### src/rtl/pc_gen_ras.sv
`default_nettype none
// ============================================================================
// pc_gen_ras : fetch PC register with fixed-priority redirect and optional RAS
// Optional feature macro: PC_GEN_RAS_EN (return-address stack)
// Revision: 1.0
// ============================================================================
module pc_gen_ras #(
  parameter int                ADDR_W     = 32,
  parameter logic [ADDR_W-1:0] RESET_PC   = ADDR_W'(32'hBFC0_0000),
  parameter int                INST_BYTES = 4,
  parameter int                RAS_DEPTH  = 4
) (
  input  logic              clk,
  input  logic              reset,
  input  logic              fetch_ready,
  output logic              pc_valid,
  output logic [ADDR_W-1:0] pc,
  output logic              pc_adel,
  input  logic              br_taken,
  input  logic [ADDR_W-1:0] branch_offset,
  input  logic              j_taken,
  input  logic [25:0]       jump_target,
  input  logic              jr_taken,
  input  logic [ADDR_W-1:0] jr_target,
  input  logic              call,
  input  logic              ret,
  input  logic              ex_signal,
  input  logic [ADDR_W-1:0] ex_addr,
  output logic [ADDR_W-1:0] ras_top,
  output logic              ras_valid
);

  logic [ADDR_W-1:0] pc_q, pc_d;
  logic              pc_valid_q, pc_valid_d;
  logic              pc_adel_q, pc_adel_d;
  logic              pc_load;

  always_comb begin
    pc_d       = pc_q;
    pc_load    = 1'b1;
    pc_valid_d = 1'b1;
    if (ex_signal) begin
      pc_d = ex_addr;
    end else if (jr_taken) begin
      pc_d = jr_target;
    end else if (j_taken) begin
      // J keeps the upper region of the current pc and fills 28 low bits
      pc_d = {pc_q[ADDR_W-1:28], jump_target, 2'b00};
    end else if (br_taken) begin
      pc_d = pc_q + branch_offset;
    end else if (pc_valid_q && fetch_ready) begin
      pc_d = pc_q + ADDR_W'(INST_BYTES);
    end else begin
      pc_load = 1'b0;
    end
    pc_adel_d = pc_load ? (pc_d[1:0] != 2'b00) : pc_adel_q;
  end

  always_ff @(posedge clk) begin
    if (reset) begin
      pc_q       <= RESET_PC;
      pc_valid_q <= 1'b0;
      pc_adel_q  <= 1'b0;
    end else begin
      pc_q       <= pc_d;
      pc_valid_q <= pc_valid_d;
      pc_adel_q  <= pc_adel_d;
    end
  end

  assign pc       = pc_q;
  assign pc_valid = pc_valid_q;
  assign pc_adel  = pc_adel_q;

`ifdef PC_GEN_RAS_EN
  localparam int c_ptr_w = (RAS_DEPTH > 1) ? $clog2(RAS_DEPTH) : 1;
  localparam int c_cnt_w = $clog2(RAS_DEPTH + 1);
  localparam logic [c_cnt_w-1:0] c_full = c_cnt_w'(RAS_DEPTH);

  logic [ADDR_W-1:0]  ras_mem_q [RAS_DEPTH];
  logic [ADDR_W-1:0]  ras_mem_d [RAS_DEPTH];
  logic [c_ptr_w-1:0] ras_ptr_q, ras_ptr_d;
  logic [c_cnt_w-1:0] ras_cnt_q, ras_cnt_d;
  logic               ras_push, ras_pop;
  logic [ADDR_W-1:0]  ras_ret_addr;

  // ras_ptr_q always points at the top entry; a power-of-two depth lets the
  // pointer wrap naturally so a push when full overwrites the oldest entry.
  always_comb begin
    ras_push     = (j_taken | jr_taken) & call;
    ras_pop      = jr_taken & ret;
    ras_ret_addr = pc_q + ADDR_W'(8);
    ras_mem_d    = ras_mem_q;
    ras_ptr_d    = ras_ptr_q;
    ras_cnt_d    = ras_cnt_q;
    if (ex_signal) begin
      ras_cnt_d = '0;
    end else if (ras_push && ras_pop) begin
      ras_mem_d[ras_ptr_q] = ras_ret_addr;
    end else if (ras_push) begin
      ras_ptr_d            = ras_ptr_q + 1'b1;
      ras_mem_d[ras_ptr_d] = ras_ret_addr;
      if (ras_cnt_q != c_full) begin
        ras_cnt_d = ras_cnt_q + 1'b1;
      end
    end else if (ras_pop && (ras_cnt_q != '0)) begin
      ras_ptr_d = ras_ptr_q - 1'b1;
      ras_cnt_d = ras_cnt_q - 1'b1;
    end
  end

  always_ff @(posedge clk) begin
    if (reset) begin
      ras_ptr_q <= '0;
      ras_cnt_q <= '0;
    end else begin
      ras_ptr_q <= ras_ptr_d;
      ras_cnt_q <= ras_cnt_d;
    end
  end

  always_ff @(posedge clk) begin
    ras_mem_q <= ras_mem_d;
  end

  assign ras_valid = (ras_cnt_q != '0);
  assign ras_top   = ras_valid ? ras_mem_q[ras_ptr_q] : '0;
`else
  logic unused_ras;
  assign unused_ras = &{1'b0, call, ret, RAS_DEPTH[0]};
  assign ras_top    = '0;
  assign ras_valid  = 1'b0;
`endif

endmodule
`default_nettype wire

### config.mk
export PLATFORM = ihp-sg13g2
export DESIGN_NAME = pc_gen_ras
export DESIGN_NICKNAME = d
export VERILOG_FILES = /design/src/rtl/pc_gen_ras.sv
export SDC_FILE = /design/constraint.sdc
export NUM_CORES = 1
export LEC_CHECK = 0
export ABC_CLOCK_PERIOD_IN_PS = 3400
export BUFFER_PORTS_ARGS = -buffer_cell sg13g2_buf_2
export CAP_MARGIN = 40
export CORE_ASPECT_RATIO = 0.9
export CORE_MARGIN = 20
export CORE_UTILIZATION = 60
export CTS_BUF_LIST = sg13g2_buf_4
export CTS_CLUSTER_SIZE = 7
export DETAILED_ROUTE_END_ITERATION = 6
export HOLD_SLACK_MARGIN = 0.12
export PLACE_DENSITY = 0.95
export SLEW_MARGIN = 10
export SYNTH_ARGS = -nofsm -noshare
export SYNTH_HDL_FRONTEND = slang
export SYNTH_SLANG_ARGS = --single-unit
### constraint.sdc
create_clock -name clk -period 3.4 [get_ports clk]
set_clock_uncertainty 0.2 [all_clocks]
set_input_delay 0.17 -clock clk [delete_from_list [all_inputs] [get_ports clk]]
set_output_delay 0.17 -clock clk [all_outputs]
set_load 0.02 [all_outputs]
# Word level (Yosys, flattened, before mapping)
# Cells that the tools add are included.
dict set report totals {
  reg_bits 34
  inputBits 131
  out_inout_bits 67
}
dict set report op_classes {
  add_sub_neg 2
  n_eq_ne 1
  mux 11
  n_reduce_logical 5
}
# op n
set ops {}
lappend ops {{two-way mux 32 bit} 5}
lappend ops {{adder 32 x 3 -> 32 bit, second input constant} 1}
lappend ops {{adder 32 bit} 1}
lappend ops {{two-way mux 1 bit} 6}
lappend ops {{nonzero test 5 bit} 1}
lappend ops {{nonzero test 4 bit} 1}
lappend ops {{inequality test 3 x 1 -> 1 bit, second input constant} 1}
lappend ops {{AND reduction 2 bit} 1}
lappend ops {{nonzero test 2 bit} 1}
lappend ops {{logical AND 1 bit} 1}

# Longest topological paths before layout
# Gate-level depths: netlist of the first run.
dict set report depth {
  ltp_word 7
  mapped_depth 16
  mapped_depth_nobuf 11
}

# Least setup slack after synthesis of the first run
# Ideal clock, no wire load.
dict set report synth_timing {
  path_kind {reg-to-reg}
  startpoint {reg pc_q[5] (netlist: pc[5])}
  endpoint {reg pc_q[30] (netlist: pc[30])}
  setup_ns 0.123
  t_arrival_ns 1.947
  t_required_ns 3.077
  setup_slack_ns 1.131
  stages_incl_launch_ff 16
  n_path_buf 4
  cell_sequence {dfrbpq_1 > buf_16 > and4_1 > buf_8 > nand4_1 > buf_4 > nor4_2 > nand4_1 > buf_4 > nor3_2 > nand3_1 > o21ai_1 > o21ai_1 > a221oi_1 > a221oi_1 > nor2_1}
}
dict set report synth_between {
  elab_chain_cells 6
  elab_cells_between_ends 7
  classes_between {2 x add/sub; 5 x mux}
}
# item line_no
set synth_lines {}
lappend synth_lines {{from (decl)} 33} ;# logic [ADDR_W-1:0] pc_q, pc_d;
lappend synth_lines {{from (signal assigned)} 65} ;# pc_q <= pc_d;
lappend synth_lines {{adder 32 x 3 -> 32 bit} 52} ;# pc_d = pc_q + ADDR_W'(INST_BYTES);
lappend synth_lines {{two-way mux 32 bit} 51} ;# end else if (pc_valid_q && fetch_ready) begin
lappend synth_lines {{two-way mux 32 bit (*)} 49} ;# end else if (br_taken) begin
lappend synth_lines {{two-way mux 32 bit (*)} 46} ;# end else if (j_taken) begin
lappend synth_lines {{two-way mux 32 bit (*)} 44} ;# end else if (jr_taken) begin
lappend synth_lines {{two-way mux 32 bit (*)} 42} ;# if (ex_signal) begin
# Mark *: on every way between the ends. The rest lies on a longest branch, timed or not. The select of a mux whose other input is x is not followed.
# A chain may end at the register's enable or synchronous reset.

# Final worst setup path of the first run
dict set report layout_timing {
  startpoint {reg pc_q[13] (netlist: pc[13])}
  endpoint {reg pc_q[31] (netlist: pc[31])}
}
# The elaborated chain is that of the path after synthesis.

==> results of run 1 <==
logic make-up after synthesis:
group                     after synthesis  synth area share
other                                   2          0.001454
DFF                                    34            0.1668
muxes                                   9           0.01653
and+or+nand+nor                       382            0.3510
AOI/OAI and AO/OA                     245            0.2508
buffers and inverters                 181            0.1566
xor gates and xnor gates               39           0.05669
path summary, 6_finish.rpt:
| kind | endpoint | slack (ns) | cells past startpoint |
|---|---|---|---|
| worst max register to register | pc[31] | 0.13 | 14 |
| worst min-delay path | pc[16] | 0.15 | 5 |
| worst min register to register | pc[21] | 0.16 | 2 |
| worst max-delay path | pc[31] | 0.13 | 14 |
placed cells by master (no fill, tap or decap), drive strengths merged, types with 24 or more instances in the layout:
master	instances
inv	54
dfrbpq	34
tiehi	34
dlygate4sd3	68
and2	26
xnor2	26
nor3	38
or2	24
a221oi	32
buf	242
o21ai	93
nor2	75
nand2	72
tielo	33
a21oi	80
nand3	34
nand4	37
cell type report:
| class | instances | area [um^2] | share of cell area |
|---|---|---|---|
| multi-input combinational | 675 | 6742 | 0.5429 |
| timing repair buffer | 301 | 3099 | 0.2495 |
| sequential | 34 | 1666 | 0.1341 |
| tie | 67 | 486.3 | 0.03915 |
| inverter | 48 | 263.1 | 0.02118 |
| clock buffer | 9 | 130.6 | 0.01052 |
| clock inverter | 6 | 32.66 | 0.002630 |
per-layer routing:
metal / vias to the layer above / track usage
Metal2: 3314 / 0.3604
Metal3: 583 / 0.2088
Metal1: 3531 / -
Metal5: - / 0
Metal4: 13 / 0.01728
power groups by stage:
stage	registers [uW]	clock network [uW]	logic [uW]
final	605	225	590
after CTS	604	226	563
after global routing	608	243	633
after floorplan	611	0	372
after detailed placement	610	0	494
after global placement	608	0	482
critical path: cells and delay by family (launching register included):
family	cells	cell delay (ns)
AOI/OAI and AO/OA	5	0.64
xor gates and xnor gates	1	0.15
buffers and inverters	3	0.97
DFF	1	0.22
and+or+nand+nor	5	0.97
sequential cells by signal (all words and copies together), names as in the netlist:
signal / flops
pc: 32
pc_adel: 1
pc_valid: 1
stage by stage:
| stage | cells | setup slack, ns |
|---|---|---|
| after floorplan | 957 | 1.131 |
| after global placement | 1053 | 0.7307 |
| after detailed placement | 1053 | 0.7061 |
| after CTS | 1136 | 0.1352 |
| after global routing | 1140 | 0.02562 |
| final | 1140 | 0.1302 |
what timing repair did:
item | in CTS | in global routing
setup buffers | 0 | 4
setup endpoints to repair | 0 | 2
hold endpoints to repair | 33 | 0
hold buffers | 68 | 0
==> metrics.txt, run 1 <==
clock tree from TritonCTS=built; worst stage delay on the critical path=0.39 ns; commonest cells in the synthesized netlist=97 x buf_1, 93 x o21ai_1, 79 x a21oi_1, 74 x nor2_1, 72 x nand2_1; WL/cell=27.25 um; placed inst area=11110 um^2; Avg Inst Size Synth=11.20 um^2; CTS Sinks=34; Synth area leaders=dfrbpq_1 17%, o21ai_1 8.4%, a21oi_1 7.2%, buf_1 7.1%, nor2_1 5.4%; sw frac=0.3380; sequential area share after synthesis=0.1668; Worst Tran Pin Value=0.4085 ns; synth unique cells=42; core box area=15860 um^2; GPL Wtd Cong=0.6033; Crit path top cell by count=o21ai_1; Leakage=0.2983 uW; Critical Path Source=pc[13]; I/O Buffers=162; fin crit period=3.270 ns; DRT Metal2 WL=14330 um; fin nets=1267; synthesis warning total=1; DRC=0; final setup TNS=0 ns; Longest Clk Path Bufs=2; IO Pins=198; worst hold-check path type=primary input to flop; crit path max fanout=8; Clk network pwr share=0.158; tap cells=0; Overall Global Routing Usage=0.1414; net switching power figure=480.0 uW; initial core utilization=0.6296; Crit Path Class=flop to flop; # rows=31; share of layout cells above drive strength 1=0.1596; Fillers=711; PostCTS Resize Cnt=0; worst hold slack=0.1516 ns; status=complete, no violations; Max IR drop VDD=0.002454 V; total power=1420 uW; Seq pwr share=0.426; Metal3 wire length=13210 um; cell taking the most area after synthesis=dfrbpq_1; Gate power share=0.416; Area growth, synth to finish=24.36%; largest net degree at the start of global routing=9; Detailed Place HPWL=23430 um; initial antenna violation count=0; P_int=939.8 uW; first-pass GRT wire length=46460 um; Pre-Repair DR Iteration Count=5; crit start category=flop; CTS Buf Count=9; Mapped Area=9986 um^2; final slew viol count=0; final instance area=12420 um^2; count leader, synth=buf_1; FF+latch count, synth=34; clock latency on the worst-skew pair=0.24 ns; vias in the first global route=6768; CP Capture Type=flop; critical path's slowest cell=dlygate4sd3_1; area share of the largest cell type after synthesis=0.1668; Routed Antenna Nets=0; Req. time, crit path=3.32 ns; Die Y=162.4 um; crit path cell chain=buf_1 -> xor2_1 -> and3_1 -> and4_1 -> nand4_1 -> a21oi_2 -> nor4_1 -> nor3_1 -> o21ai_1 -> o21ai_1 -> a21oi_1 -> dlygate4sd3_1 -> o21ai_1 -> dlygate4sd3_1; Fin. Hold Viols=0; WL Metal4=3452 um; via count=7441; Final Cycle Share=0.9617; grt ovf=0; max cap viols=0; relative slew slack=0.8371; clk slew on worst S/H paths=0.05 ns; Cell Pwr Density=114.3 nW/um^2; DRT iter0 DRCs=814; Post-synth top flop=dfrbpq_1; min-delay src=jump_target[14]; setup violators final=0; H-tree Lvls=3; fmax=305.8 MHz; Worst EP arrival=3.19 ns; unrepaired setup endpoints after global routing=false; die width=176.0 um; die area=28580 um^2; reg2reg start=pc[13]; vias per inst=6.527; Mapped Cells=892; DR top layer=Metal5; Detailed Route WL=31070 um; Post-Route Utilization=0.7830; pins over their fanout limit=0; ANT cells=0; clock root cell=buf_4
Power figures use the tool's default switching activity.
==> run 2, diff against run 1 <==
--- a/config.mk
+++ b/config.mk
@@ -5,16 +5,18 @@
 export SDC_FILE = /design/constraint.sdc
 export NUM_CORES = 1
 export LEC_CHECK = 0
+export ABC_AREA = 1
 export ABC_CLOCK_PERIOD_IN_PS = 3400
 export BUFFER_PORTS_ARGS = -buffer_cell sg13g2_buf_2
 export CAP_MARGIN = 40
 export CORE_ASPECT_RATIO = 0.9
 export CORE_MARGIN = 20
-export CORE_UTILIZATION = 60
+export CORE_UTILIZATION = 58
 export CTS_BUF_LIST = sg13g2_buf_4
 export CTS_CLUSTER_SIZE = 7
 export DETAILED_ROUTE_END_ITERATION = 6
 export HOLD_SLACK_MARGIN = 0.12
+export MAX_ROUTING_LAYER = Metal4
 export PLACE_DENSITY = 0.95
 export SLEW_MARGIN = 10
 export SYNTH_ARGS = -nofsm -noshare
==> run 2 against run 1 <==
The run now ends with setup timing unresolved. Area after synthesis shrank 18%. First-iteration DRC count shrank 23%. Cell count shrank 1.8%. Die area shrank 12%. Count of clock-buffer cells in the layout is the same. Non-clock buffer count grew 14. Worst setup slack lost 0.24 ns. Global-route usage grew 5.1 points. Worst hold slack lost 0.024 ns. Flip-flop and latch count is the same. Sequential share of layout area grew 1.2 points. Largest power group unchanged.
==> metrics.txt, run 2 <==
status=finished with violations; failing checks=setup timing; WL Metal4=3952 um (+14%); Avg Inst Size Synth=10.31 um^2 (-8.0%); clock latency on the worst-skew pair=0.24 ns (about the same); most frequent cells in the layout=162 x buf_2, 149 x nand2_1, 105 x inv_1; Area growth, synth to finish=40.90%; Max IR drop VDD=0.003198 V (+30%); CTS Sinks=34 (unchanged); first-pass GRT wire length=40270 um (-13%); crit path max fanout=5 (-3); IO Pins=198 (unchanged); vias in the first global route=5998 (-11%); clock root cell=buf_4; fin crit period=3.513 ns (+0.2432 ns); CTS Buf Count=9 (unchanged); clk slew on worst S/H paths=0.05 ns (about the same); synthesis warning total=1 (unchanged); critical path's slowest cell=dfrbpq_2; core box area=13630 um^2 (-14%); DRT iter0 DRCs=629 (-23%); Metal4 GRT Util=0.02525 (+0.007964); setup violators final=4 (+4); Fin. Hold Viols=0 (unchanged); total power=1341 uW (-5.6%); Worst EP arrival=3.43 ns (+0.24 ns); Fillers=539 (-24%); largest net degree at the start of global routing=9 (unchanged); sequential area share after synthesis=0.2046 (+0.03780); grt ovf=0 (unchanged); CP Capture Type=flop; Critical Path Source=pc[3]; ANT cells=0 (unchanged); Detailed Place HPWL=18540 um (-21%); reg2reg path depth=43 (+29); Crit Path Class=flop to flop; Mapped Area=8141 um^2 (-18%); initial antenna violation count=0 (unchanged); share of layout cells above drive strength 1=0.2286 (+0.06892); most common cell after layout, fill and taps aside=buf_2; setup slack after layout=-0.1130 ns (-0.2432 ns); grt peak-use layer=Metal2; commonest cells in the synthesized netlist=155 x nand2_1, 101 x inv_1, 96 x a21oi_1, 69 x o21ai_1, 61 x nand3_1; pins over their fanout limit=0 (unchanged); relative slew slack=0.9115 (+0.07447); vias per inst=5.914 (-9.4%); die width=164.9 um (-6.3%); crit start category=flop; reg2reg start=pc[3]; final setup TNS=-0.3657 ns (-0.3657 ns); Metal2 GRT Util=0.3605 (about the same); max cap viols=0 (unchanged); FF+latch count, synth=34 (unchanged); WL/cell=24.60 um (-9.7%); FF-to-FF setup slack=-0.11 ns (-0.24 ns); Mapped Cells=790 (-11%); H-tree Lvls=3 (unchanged); Routed Antenna Nets=0 (unchanged); reg2reg end=pc[29]; max reg flops=32 (unchanged); initial core utilization=0.5974 (-0.03221); DRC=0 (unchanged); # rows=29 (-6.5%); Metal3 Use GR=0.1916 (-0.01719); cell taking the most area after synthesis=dfrbpq_1; Die Y=152.4 um (-6.2%); Overall Global Routing Usage=0.1924 (+0.05101); count leader, synth=nand2_1; tap cells=0 (unchanged); Crit path top cell by count=nor2_2; fmax=284.7 MHz (-6.9%); I/O Buffers=162 (unchanged); area share of the largest cell type after synthesis=0.2046 (+0.03780); via count=6624 (-11%); Setup crit end=pc[29]; Synth area leaders=dfrbpq_1 20%, nand2_1 14%, a21oi_1 11%, o21ai_1 7.7%, nand3_1 6.8%; synth unique cells=32 (-24%); Final Cycle Share=1.033 (+0.07154); Post-synth top flop=dfrbpq_1; Req. time, crit path=3.32 ns (about the same); Pre-Repair DR Iteration Count=5 (unchanged); Metal3 wire length=10460 um (-21%); Post-Route Utilization=0.8417 (+0.05870); Worst Tran Pin Value=0.2218 ns (-0.1867 ns); fin nets=1247 (-1.6%); worst hold-check path type=primary input to flop; DRT Metal2 WL=13140 um (-8.3%); die area=25130 um^2 (-12%); final slew viol count=0 (unchanged); unrepaired setup endpoints after global routing=true; Leakage=0.2341 uW (-22%); GPL Wtd Cong=0.6968 (+15%); worst stage delay on the critical path=0.22 ns (-0.17 ns); Detailed Route WL=27560 um (-11%); Longest Clk Path Bufs=2 (unchanged); clock tree from TritonCTS=built; Cell Pwr Density=116.9 nW/um^2 (+2.2%)
-- run 2: per-layer routing --
layer	share of wire	vias up
Metal1	-	3125
Metal2	0.48	2926
Metal3	0.38	573
Metal4	0.14	0
Metal5	0	-
-- run 2: final cells by class --
class                           count  area, um^2  area share
Timing Repair Buffer              315        3250      0.2833
Multi-Input combinational cell    578        5267      0.4592
Sequential cell                    34        1675      0.1460
Tie cell                           67       486.3     0.04239
Clock buffer                        9       130.6     0.01139
Clock inverter                      6       32.66    0.002847
Inverter                          111       629.6     0.05489
-- run 2: logic make-up after synthesis --
group | count (synthesis) | synth area share
AND/OR/NAND/NOR | 369 | 0.3892
AO/OA/AOI/OAI | 195 | 0.2284
buffers and inverters | 176 | 0.1511
flip-flops | 34 | 0.2046
XOR/XNOR | 14 | 0.02496
other | 2 | 0.001783
-- run 2: report_power, final --
| part | internal [uW] | switching [uW] | total [uW] |
|---|---|---|---|
| Combinational | 235 | 286 | 522 |
| Sequential | 569 | 27.5 | 597 |
| Clock | 103 | 120 | 222 |
| Total | 907 | 433 | 1340 |
-- run 2: what timing repair did --
action                                 in CTS  in global routing
setup endpoints to repair                   2                 12
gates resized for setup                     2                 14
hold buffers                               74                  1
setup buffers                               3                 38
pin swaps                                   1                 12
endpoints found under the hold margin      34                  1
-- run 2: worst min path at each step --
| stage | startpoint | to | slack [ns] | cells after the start |
|---|---|---|---|---|
| after detailed placement | pc_adel | pc_adel | 0.11 | 2 |
| after CTS | j_taken | pc[25] | 0.12 | 6 |
| after floorplan | ex_addr[26] | pc[26] | 0.12 | 2 |
| final | jump_target[20] | pc[22] | 0.13 | 5 |
| after global placement | pc_adel | pc_adel | 0.1 | 2 |
| after global routing | fetch_ready | pc[27] | 0.16 | 5 |
-- run 2: worst max-delay path: cells and delay by family, from the launching register on --
family	cells	cell delay (ns)
compound gates	2	0.14
buf+inv	14	0.75
flops	1	0.22
simple gates	27	2.06
-- run 2: metrics by stage --
step                      hold slack [ns]  instance area, um^2  worst slack [ns]  cells
final                              0.1279                11470           -0.1130   1120
after global routing               0.1639                11470           -0.4078   1120
after CTS                          0.1232                11160           0.01130   1083
after detailed placement           0.1054                 9761         -0.001872    991
after global placement            0.09868                 9761           0.09140    991
after floorplan                    0.1188                 8613            0.3460    855
